### src/rtl/register_split.sv
// rtl/register_split.sv - splits an N-bit word into tagged N/2-bit halves over valid/ready
module register_split #(
   parameter int N          = 16,
   parameter bit HIGH_FIRST = 1'b1
) (
   input  logic             clk,
   input  logic             clear_n,
   input  logic [N-1:0]     in_word,
   input  logic [1:0]       in_mask,
   input  logic             in_valid,
   output logic             in_ready,
   output logic [N/2-1:0]   out_half,
   output logic             out_hi,
   output logic             out_last,
   output logic             out_valid,
   input  logic             out_ready,
   output logic             busy,
   output logic [7:0]       words_sent
);

   localparam int H = N / 2;

   typedef enum logic [1:0] {IDLE, FIRST, SECOND} state_t;

   state_t       state, state_nx;
   logic [H-1:0] pend_q, pend_nx;
   logic [H-1:0] half_nx;
   logic         hi_nx, last_nx, valid_nx;
   logic [7:0]   cnt_nx;
   logic         fire, done, accept;
   logic [H-1:0] word_hi, word_lo;

   assign word_hi  = in_word[N-1:H];
   assign word_lo  = in_word[H-1:0];
   assign fire     = out_valid && out_ready;
   assign done     = fire && out_last;
   assign in_ready = (state == IDLE) || done;
   assign accept   = in_valid && in_ready;
   assign busy     = (state != IDLE);

   always_ff @(posedge clk or negedge clear_n) begin
      if (!clear_n) begin
         state      <= IDLE;
         pend_q     <= '0;
         out_half   <= '0;
         out_hi     <= 1'b0;
         out_last   <= 1'b0;
         out_valid  <= 1'b0;
         words_sent <= 8'd0;
      end else begin
         state      <= state_nx;
         pend_q     <= pend_nx;
         out_half   <= half_nx;
         out_hi     <= hi_nx;
         out_last   <= last_nx;
         out_valid  <= valid_nx;
         words_sent <= cnt_nx;
      end
   end

   always_comb begin
      state_nx = state;
      pend_nx  = pend_q;
      half_nx  = out_half;
      hi_nx    = out_hi;
      last_nx  = out_last;
      valid_nx = out_valid;
      cnt_nx   = words_sent;

      if (fire && !out_last) begin
         // pend_q holds the half that was not sent first
         state_nx = SECOND;
         half_nx  = pend_q;
         hi_nx    = ~out_hi;
         last_nx  = 1'b1;
      end else begin
         if (done) begin
            cnt_nx   = words_sent + 8'd1;
            state_nx = IDLE;
            valid_nx = 1'b0;
         end
         if (accept) begin
            case (in_mask)
               2'b11: begin
                  state_nx = FIRST;
                  valid_nx = 1'b1;
                  hi_nx    = HIGH_FIRST;
                  last_nx  = 1'b0;
                  half_nx  = HIGH_FIRST ? word_hi : word_lo;
                  pend_nx  = HIGH_FIRST ? word_lo : word_hi;
               end
               2'b10: begin
                  state_nx = FIRST;
                  valid_nx = 1'b1;
                  hi_nx    = 1'b1;
                  last_nx  = 1'b1;
                  half_nx  = word_hi;
               end
               2'b01: begin
                  state_nx = FIRST;
                  valid_nx = 1'b1;
                  hi_nx    = 1'b0;
                  last_nx  = 1'b1;
                  half_nx  = word_lo;
               end
               default: begin
                  state_nx = IDLE;
                  valid_nx = 1'b0;
               end
            endcase
         end
      end
   end

endmodule
### config.mk
export PLATFORM = asap7
export DESIGN_NAME = register_split
export DESIGN_NICKNAME = d
export VERILOG_FILES = /design/src/rtl/register_split.sv
export SDC_FILE = /design/constraint.sdc
export NUM_CORES = 1
export LEC_CHECK = 0
export BUFFER_PORTS_ARGS = -buffer_cell BUFx4_ASAP7_75t_R
export CAP_MARGIN = 20
export CORE_ASPECT_RATIO = 0.5
export CORE_UTILIZATION = 50
export CORNER = BC
export CTS_BUF_LIST = BUFx8_ASAP7_75t_R
export CTS_CLUSTER_DIAMETER = 40
export DETAILED_ROUTE_END_ITERATION = 16
export PLACE_DENSITY = 0.75
export SYNTH_ARGS = -nofsm -noshare
export SYNTH_HDL_FRONTEND = slang
export SYNTH_SLANG_ARGS = --single-unit
### constraint.sdc
# times in ps, capacitances in fF
create_clock -name clk -period 439 [get_ports clk]
set_input_delay 0 -clock clk [delete_from_list [all_inputs] [get_ports clk]]
set_output_delay 0 -clock clk [all_outputs]
set_load 1 [all_outputs]
==> results of run 1 <==
-- metal layers --
layer,up-vias,GRT usage
M1,692,-
M5,2,0.0326
M4,38,0.0295
M7,-,0
M6,0,0
M3,130,0.137
M2,976,0.163
-- worst max-delay path: stages, from the launching register on --
cell and delay [ps]:
DFFASRHQNx1 62, INVx5 10, AO32x1 68, NAND3x1 62
AO21x1 23
-- area by class of cell --
cell class,count,area [um2],share of cell area
Clock buffer,5,0.875,0.0269
Clock inverter,3,0.160,0.00493
Inverter,31,1.46,0.0448
Multi-Input combinational cell,97,11.7,0.360
Sequential cell,29,11.0,0.338
Tap cell,36,1.05,0.0323
Tie cell,29,1.27,0.0390
Timing Repair Buffer,52,5.02,0.154
-- layout by cell type (no fill, tap or decap) --
| cell | synthesis | final |
|---|---|---|
| AND3x1 | 4 | 4 |
| OR3x1 | 2 | 2 |
| AOI221x1 | 8 | 8 |
| TIEHIx1 | 1 | 29 |
| OR4x1 | 4 | 4 |
| BUFx4 | 0 | 42 |
| NAND3x1 | 1 | 1 |
| XNOR2x2 | 3 | 3 |
| DFFASRHQNx1 | 29 | 29 |
| INVx5 | 1 | 1 |
| OAI21x1 | 4 | 4 |
| AND5x2 | 4 | 4 |
| NAND2x2 | 1 | 1 |
| INVx2 | 1 | 3 |
| BUFx2 | 3 | 10 |
| XNOR2x1 | 3 | 3 |
| OA31x2 | 1 | 1 |
| INVx1 | 28 | 29 |
| OR3x2 | 1 | 1 |
| AO21x1 | 8 | 8 |
| OAI22x1 | 1 | 1 |
| AND4x1 | 11 | 11 |
| NAND2x1 | 16 | 16 |
| AO32x1 | 2 | 2 |
| AND5x1 | 2 | 2 |
| INVx3 | 1 | 1 |
| OA21x2 | 3 | 3 |
| BUFx8 | 0 | 5 |
| AOI21x1 | 5 | 5 |
| AND2x2 | 13 | 13 |
-- through the flow --
stage	power, mW	setup slack (ps)	area (um2)
final	0.544	193	32.5
after global routing	0.563	189	32.5
after CTS	0.547	199	32.5
after detailed placement	0.454	201	30.7
after global placement	0.451	206	30.7
after floorplan	0.390	268	26.6
-- state kept, by name, indices dropped and copies added, names as in the netlist --
register	cells
state	2
out_hi	1
out_half	8
pend_q	8
words_sent	8
out_last	1
out_valid	1
-- path summary, 6_finish.rpt --
| path | end | start | depth (start not counted) |
|---|---|---|---|
| max | pend_q[6]$_DFFE_PN0P_ | out_valid$_DFFE_PN0P_ | 4 |
| min | pend_q[5]$_DFFE_PN0P_ | in_valid | 3 |
| max reg2reg | pend_q[6]$_DFFE_PN0P_ | out_valid$_DFFE_PN0P_ | 4 |
| min reg2reg | pend_q[7]$_DFFE_PN0P_ | pend_q[7]$_DFFE_PN0P_ | 1 |
| max in group asynchronous | out_half[0]$_DFFE_PN0P_ | clear_n | 3 |
| min in group asynchronous | words_sent[6]$_DFFE_PN0P_ | clear_n | 3 |
-- kinds of logic after synthesis --
logic type      after synthesis  synth area share
flops                        29             0.434
simple gates                 59             0.253
xor+xnor                      6            0.0397
buf+inv                      40             0.103
other cells                   1           0.00173
compound gates               32             0.169
-- what timing repair did --
action	4_1_cts	5_1_grt
hold buffers	10	0
setup buffers	0	0
endpoints found under the hold margin	39	0
setup endpoints to repair	0	0
-- power breakdown --
group          switching [mW]  internal (mW)
registers              0.0403          0.172
clock network          0.0370         0.0533
logic                   0.106          0.134
==> impl_metrics.tcl, run 1 <==
set metrics [dict create \
    status "finished clean" \
    nNetsFinal 267 \
    initial_core_util 0.522 \
    grt_first_pass_wirelength_um 809 \
    wl_m3_um 219 \
    grt_max_degree 30 \
    yosysMostFrequentCell "DFFASRHQNx1" \
    drt-vias-per-instance 6.52 \
    gr-usage-all-layers 0.0731 \
    htree_levels 2 \
    async_reset_ff_frac 1.00 \
    worst_slew_pin_slew_ps 149 \
    maxCapViolCount 0 \
    finalWirelength_um 475 \
    cp-start-kind "register" \
    yosysSeqAreaShare 0.434 \
    synth_area_leaders "DFFASRHQNx1 43%, AOI221x1 6.4%, NAND2x1 5.5%" \
    clk-insertion-delay-late_ps 35 \
    cts_resized 0 \
    drc 0 \
    cts_tree "built" \
    post-route-min-period_ps 246 \
    numPortBuffers 42 \
    ys_seq_elements 29 \
    p_per_area_nw_per_um2 16700 \
    synth.distinct_cells 31 \
    regToRegSetupSlack_ps 193 \
    antenna_left 0 \
    first_pass_iters 4 \
    syn_inst 167 \
    path_class "reg2reg" \
    syn2layout_area_growth_pct 28.3 \
    cts_buffers 5 \
    wl_per_cell_um 1.68 \
    fin_setup_tns_ps 0 \
    wl_m4_um 46 \
    end_kind "register" \
    root_buffer "BUFx8" \
    vias 1838 \
    clock_skew_ps 1.34 \
    cp_max_fo 24 \
    yosysTopAreaCell "DFFASRHQNx1" \
    min_path_type "in2reg" \
    power_leakage_nw 16.2 \
    core_um2 48.6 \
    dpl.cell_count 264 \
    synth_ff_type "DFFASRHQNx1" \
    final_max_slew_viol_count 0 \
    die_area_um2 84.9 \
    rows 18 \
    crit_required_ps 461 \
    hold_slack_ps 1.03 \
    utilization 0.670 \
    die_y_um 7.03 \
    drtIter0Drc 11 \
    ys_top_cells_by_count "29 x DFFASRHQNx1, 28 x INVx1, 16 x NAND2x1, 13 x AND2x2, 11 x AND4x1" \
    max_freq_ghz 4.06 \
    finalHoldViolations 0 \
    clk_pin_slew_worst_paths_ps 10 \
    yosys_warnings 1 \
    syn_avg_cell_area_um2 0.152 \
    setup_viol 0 \
    io_pins 43 \
    hpwl_um 346 \
    overflow 0 \
    nFillCells 251 \
    final_cells 282 \
    grt_pass1_vias 1759 \
    routabilityCongestion 0.540 \
    yosysTopAreaCellShare 0.434 \
    syn_area_um2 25.3 \
    arrival_ps 268 \
    antennaDiodeCount 0 \
    min_period_over_period 0.561 \
    chipWidth_um 12.1 \
    vdd_drop_max_uv 5920 \
    numClockSinks 29 \
    cts_buffer_depth 2 \
    rsz0062_at_grt "no" \
    max_slew_margin 0.535 \
    drive_gt1_frac 0.358 \
    drt-m2-wl_um 182 \
]
(Power assumes the default switching activity.)
==> run 2: changes to the inputs <==
Clock period 439 ps to 238 ps, I/O delays scaled along.
==> run 2 against run 1 <==
Compared with the run above:
- critical path type is now reg2out
- core utilization increased by 0.18 points
- final area up 0.27%
- non-clock buffer count is 1 higher
- critical path depth did not move
- sequential cell count stayed put
- count of clock-buffer cells in the layout stayed put
- largest power group unchanged
- clock power rose by 84%
- setup slack worse by 170 ps
- wire length up 2.1%
- die area unchanged
==> impl_metrics.tcl, run 2 (synthesis results as in run 1) <==
set metrics [dict create \
    rsz0062_at_grt "no" \
    syn2layout_area_growth_pct 28.7 \
    postPlaceCellArea_um2 30.8 \
    grt_max_degree 30 \
    grt_pass1_vias 1799 \
    max_freq_ghz 4.73 \
    cts_tree "built" \
    cts_resized 0 \
    antennaDiodeCount 0 \
    largestRegisters "out_half (8), pend_q (8), words_sent (8)" \
    post-route-min-period_ps 212 \
    cp-start-kind "register" \
    fin_setup_tns_ps 0 \
    io_pins 43 \
    critPathSlowestCell "DFFASRHQNx1" \
    overflow 0 \
    maxCapViolCount 0 \
    antenna_left 0 \
    htree_levels 2 \
    critPathMaxStageDelay_ps 61 \
    post-place-ws_ps 38.2 \
    die_y_um 7.03 \
    drt-vias-per-instance 6.40 \
    cts_buffers 5 \
    rows 18 \
    max_slew_margin 0.688 \
    chipWidth_um 12.1 \
    dpl.cell_count 265 \
    setup_ws_ps 26.4 \
    path_cells "INVx5 -> AO32x1 -> BUFx3 -> BUFx4" \
    arrival_ps 212 \
    drc 0 \
    nNetsFinal 268 \
    vias 1811 \
    path_class "reg2out" \
    power.total_mw 1.00 \
    setup_viol 0 \
    drive_gt1_frac 0.360 \
    first_pass_iters 6 \
    worst_slew_pin_slew_ps 100 \
    p_per_area_nw_per_um2 30800 \
    worst-path-stages 4 \
    initial_core_util 0.522 \
    root_buffer "BUFx8" \
    finalHoldViolations 0 \
    min_period_over_period 0.889 \
    end_kind "primary output" \
    die_area_um2 84.9 \
    critical_path_buf_inv_count 3 \
    r2r_start "out_valid$_DFFE_PN0P_" \
    min_path_type "in2reg" \
    worst_path_dominant_cell_family "buffers and inverters" \
    regToRegSetupSlack_ps 34 \
    finalWirelength_um 485 \
    final_cells 283 \
    layout_common_cells "42 x BUFx4, 29 x INVx1, 29 x DFFASRHQNx1, 29 x TIEHIx1, 16 x NAND2x1" \
    fin_area_um2 32.6 \
    crit_required_ps 238 \
    numPortBuffers 42 \
    gr-usage-all-layers 0.0764 \
    clk-insertion-delay-late_ps 35 \
    wl_per_cell_um 1.71 \
    hpwl_um 348 \
    grt_first_pass_wirelength_um 830 \
    r2r-end "pend_q[1]$_DFFE_PN0P_" \
    drtIter0Drc 45 \
    routabilityCongestion 0.508 \
    clk_pin_slew_worst_paths_ps 11 \
    startpoint "out_valid$_DFFE_PN0P_" \
    numClockSinks 29 \
    worstSetupEndpoint "in_ready" \
    clock_skew_ps 1.07 \
    vdd_drop_max_uv 11600 \
    final_common_cell "BUFx4" \
    core_um2 48.6 \
    cts_buffer_depth 2 \
    worstRegToRegCells 5 \
    power_leakage_nw 16.3 \
    final_max_slew_viol_count 0 \
    cp_max_fo 16 \
    status "finished clean" \
]
## run 2: layout make-up
| class | instances | area (um2) |
|---|---|---|
| fill | 254 | 16.0 |
| multi-input combinational | 97 | 11.7 |
| sequential | 29 | 11.0 |
| timing repair buffer | 53 | 5.10 |
| inverter | 31 | 1.46 |
| tie | 29 | 1.27 |
| tap | 36 | 1.05 |
| clock buffer | 5 | 0.875 |
| clock inverter | 3 | 0.160 |
## run 2: report_power, final
group	leakage, nW	total [mW]	switching [mW]	internal (mW)
sequential	3.45	0.392	0.0743	0.318
clock	0.843	0.166	0.0681	0.0984
combinational	12.0	0.446	0.196	0.250
## run 2: tightest hold or removal path: stages
cell	delay (ps)
BUFx4	21
AND4x1	14
AO21x1	12
## run 2: what timing repair did
| action | 4_1_cts | 5_1_grt |
|---|---|---|
| endpoints found under the hold margin | 39 | 0 |
| hold buffers | 10 | 0 |
| setup buffers | 0 | 0 |
## run 2: metal layers
metal	vias up	track usage	wire length, um
M1	693	-	-
M2	978	0.162	175
M3	109	0.152	232
M4	31	0.0272	49
M5	0	0.0356	28
M6	0	0	0
M7	-	0	0
## run 2: worst min path at each step
stage	to	slack, ps	cells after the start	startpoint
2_1_floorplan	out_half[0]$_DFFE_PN0P_	-17	0	clear_n
3_3_place_gp	words_sent[7]$_DFFE_PN0P_	11	1	clear_n
3_5_place_dp	words_sent[7]$_DFFE_PN0P_	11	1	clear_n
4_1_cts	pend_q[3]$_DFFE_PN0P_	0.3	3	in_valid
5_1_grt	pend_q[3]$_DFFE_PN0P_	1	3	in_valid
6_report	pend_q[3]$_DFFE_PN0P_	1	3	in_valid
## run 2: metrics by stage
stage          hold slack [ps]   util
4_1_cts                  0.314  0.671
3_3_place_gp              10.6  0.635
6_report                  1.40  0.671
2_1_floorplan            -16.9      -
3_5_place_dp              11.2  0.635
5_1_grt                   1.28  0.671
==> run 3: changes to the inputs <==
Settings changed: PLACE_DENSITY 0.75 to unset, PLACE_DENSITY_LB_ADDON set to 0.05.
==> run 3 against run 2 <==
Compared with the run above:
- wire length is 5.6% higher
- register-to-register slack got worse by 5 ps
- first-iteration DRC count shrank 29%
- critical path depth is the same
- maximum frequency decreased by 1.4%
- hold slack got worse by 0.29 ps
- clock skew rose by 0.35 ps
- count of clock-buffer cells in the layout is 1 higher
- sequential share of layout area decreased by 0.14 points
- setup slack got worse by 2.9 ps
- sequential power barely moved
- cell count is the same
- largest cell class unchanged
- largest power group unchanged
- highest routed layer unchanged
==> impl_metrics.tcl, run 3 (synthesis results as in run 1) <==
set metrics [dict create \
    critPathSlowestCell "DFFASRHQNx1" \
    gr-usage-all-layers 0.0786 \
    cp_max_fo 16 \
    syn2layout_area_growth_pct 29.2 \
    max_slew_margin 0.705 \
    routabilityCongestion 0.515 \
    critical_path_buf_inv_count 3 \
    nNetsFinal 268 \
    arrival_ps 215 \
    dpl.cell_count 265 \
    setup_ws_ps 23.5 \
    end_kind "primary output" \
    post-route-min-period_ps 215 \
    fin_setup_tns_ps 0 \
    min_path_type "in2reg" \
    root_buffer "BUFx8" \
    fin_area_um2 32.7 \
    largestRegisters "out_half (8), pend_q (8), words_sent (8)" \
    max_freq_ghz 4.66 \
    postPlaceCellArea_um2 30.8 \
    grt_max_degree 30 \
    status "finished clean" \
    post-place-ws_ps 38.4 \
    hold_path_depth 3 \
    worstRegToRegCells 5 \
    vdd_drop_max_uv 10900 \
    cts_buffer_depth 2 \
    drc 0 \
    clk_pin_slew_worst_paths_ps 11 \
    hold_slack_ps 1.11 \
    rows 18 \
    overflow 0 \
    startpoint "out_valid$_DFFE_PN0P_" \
    cts_tree "built" \
    rsz0062_at_grt "no" \
    regToRegSetupSlack_ps 29 \
    io_pins 43 \
    final_common_cell "BUFx4" \
    p_per_area_nw_per_um2 31500 \
    path_cells "INVx5 -> AO32x1 -> BUFx3 -> BUFx4" \
    final_max_slew_viol_count 0 \
    setup_viol 0 \
    final_cells 283 \
    finalWirelength_um 512 \
    grt_first_pass_wirelength_um 851 \
    initial_core_util 0.522 \
    worst_path_dominant_cell_family "buffers and inverters" \
    clk-insertion-delay-late_ps 35 \
    htree_levels 2 \
    die_area_um2 84.9 \
    min_period_over_period 0.901 \
    layout_common_cells "42 x BUFx4, 29 x INVx1, 29 x DFFASRHQNx1, 29 x TIEHIx1, 16 x NAND2x1" \
    core_um2 48.6 \
    hpwl_um 356 \
    min_to "pend_q[5]$_DFFE_PN0P_" \
    vias 1860 \
    die_y_um 7.03 \
    grt_pass1_vias 1816 \
    numPortBuffers 42 \
    cts_buffers 5 \
    chipWidth_um 12.1 \
    antennaDiodeCount 0 \
    numClockSinks 29 \
    drtIter0Drc 32 \
    drive_gt1_frac 0.360 \
    maxCapViolCount 0 \
    clock_skew_ps 1.42 \
    nFillCells 261 \
    first_pass_iters 2 \
    power.total_mw 1.03 \
    r2r_start "out_valid$_DFFE_PN0P_" \
    power_leakage_nw 16.4 \
    crit_required_ps 238 \
    antenna_left 0 \
    finalHoldViolations 0 \
    path_class "reg2out" \
    r2r-end "pend_q[2]$_DFFE_PN0P_" \
    worst_slew_pin_slew_ps 94.3 \
    cts_resized 0 \
    min_from "in_valid" \
    critPathMaxStageDelay_ps 63 \
    wl_per_cell_um 1.81 \
    cp-start-kind "register" \
    utilization 0.674 \
    drt-vias-per-instance 6.57 \
]
[run 3: cell count changes in the layout (fill, tap and decap cells not counted), sizes merged]
cell	delta
BUF	+1
INV	-1
[run 3: worst max-delay path by stage]
stage               cells after the start                     to  slack [ps]
floorplan                               6  pend_q[0]$_DFFE_PN0P_          67
global placement                        5  pend_q[1]$_DFFE_PN0P_          41
detailed placement                      5  pend_q[2]$_DFFE_PN0P_          38
CTS                                     4               in_ready          26
global route                            4               in_ready          19
finish                                  4               in_ready          23
[run 3: timing repair]
action | CTS | global route
setup buffers | 0 | 0
hold endpoints to repair | 39 | 0
hold buffers | 10 | 0
[run 3: cell type report]
class	count	area (um2)	area share
Tap cell	36	1.05	0.0321
Inverter	31	1.46	0.0445
Tie cell	29	1.27	0.0388
Clock inverter	2	0.117	0.00356
Timing Repair Buffer	53	5.10	0.156
Multi-Input combinational cell	97	11.7	0.357
Sequential cell	29	11.0	0.336
Clock buffer	6	1.05	0.0321
[run 3: worst register-to-register path, stage by stage, from the launching register on]
cell	delay [ps]
DFFASRHQNx1	63
INVx5	13
AO32x1	42
BUFx3	33
AND4x1	31
AO21x1	13
[run 3: metal layers]
layer  vias up  GRT usage  wire (um)
M3          97      0.152        242
M2        1036      0.176        204
M5           0     0.0290         24
M1         693          -          -
M6           0          0          0
M7           -          0          0
M4          34     0.0300         40
[run 3: power by group]
group	switching [mW]	leakage [nW]	internal, mW
clock network	0.0737	0.978	0.117
logic	0.198	12.0	0.250
registers	0.0749	3.45	0.318
total	0.347	16.4	0.685
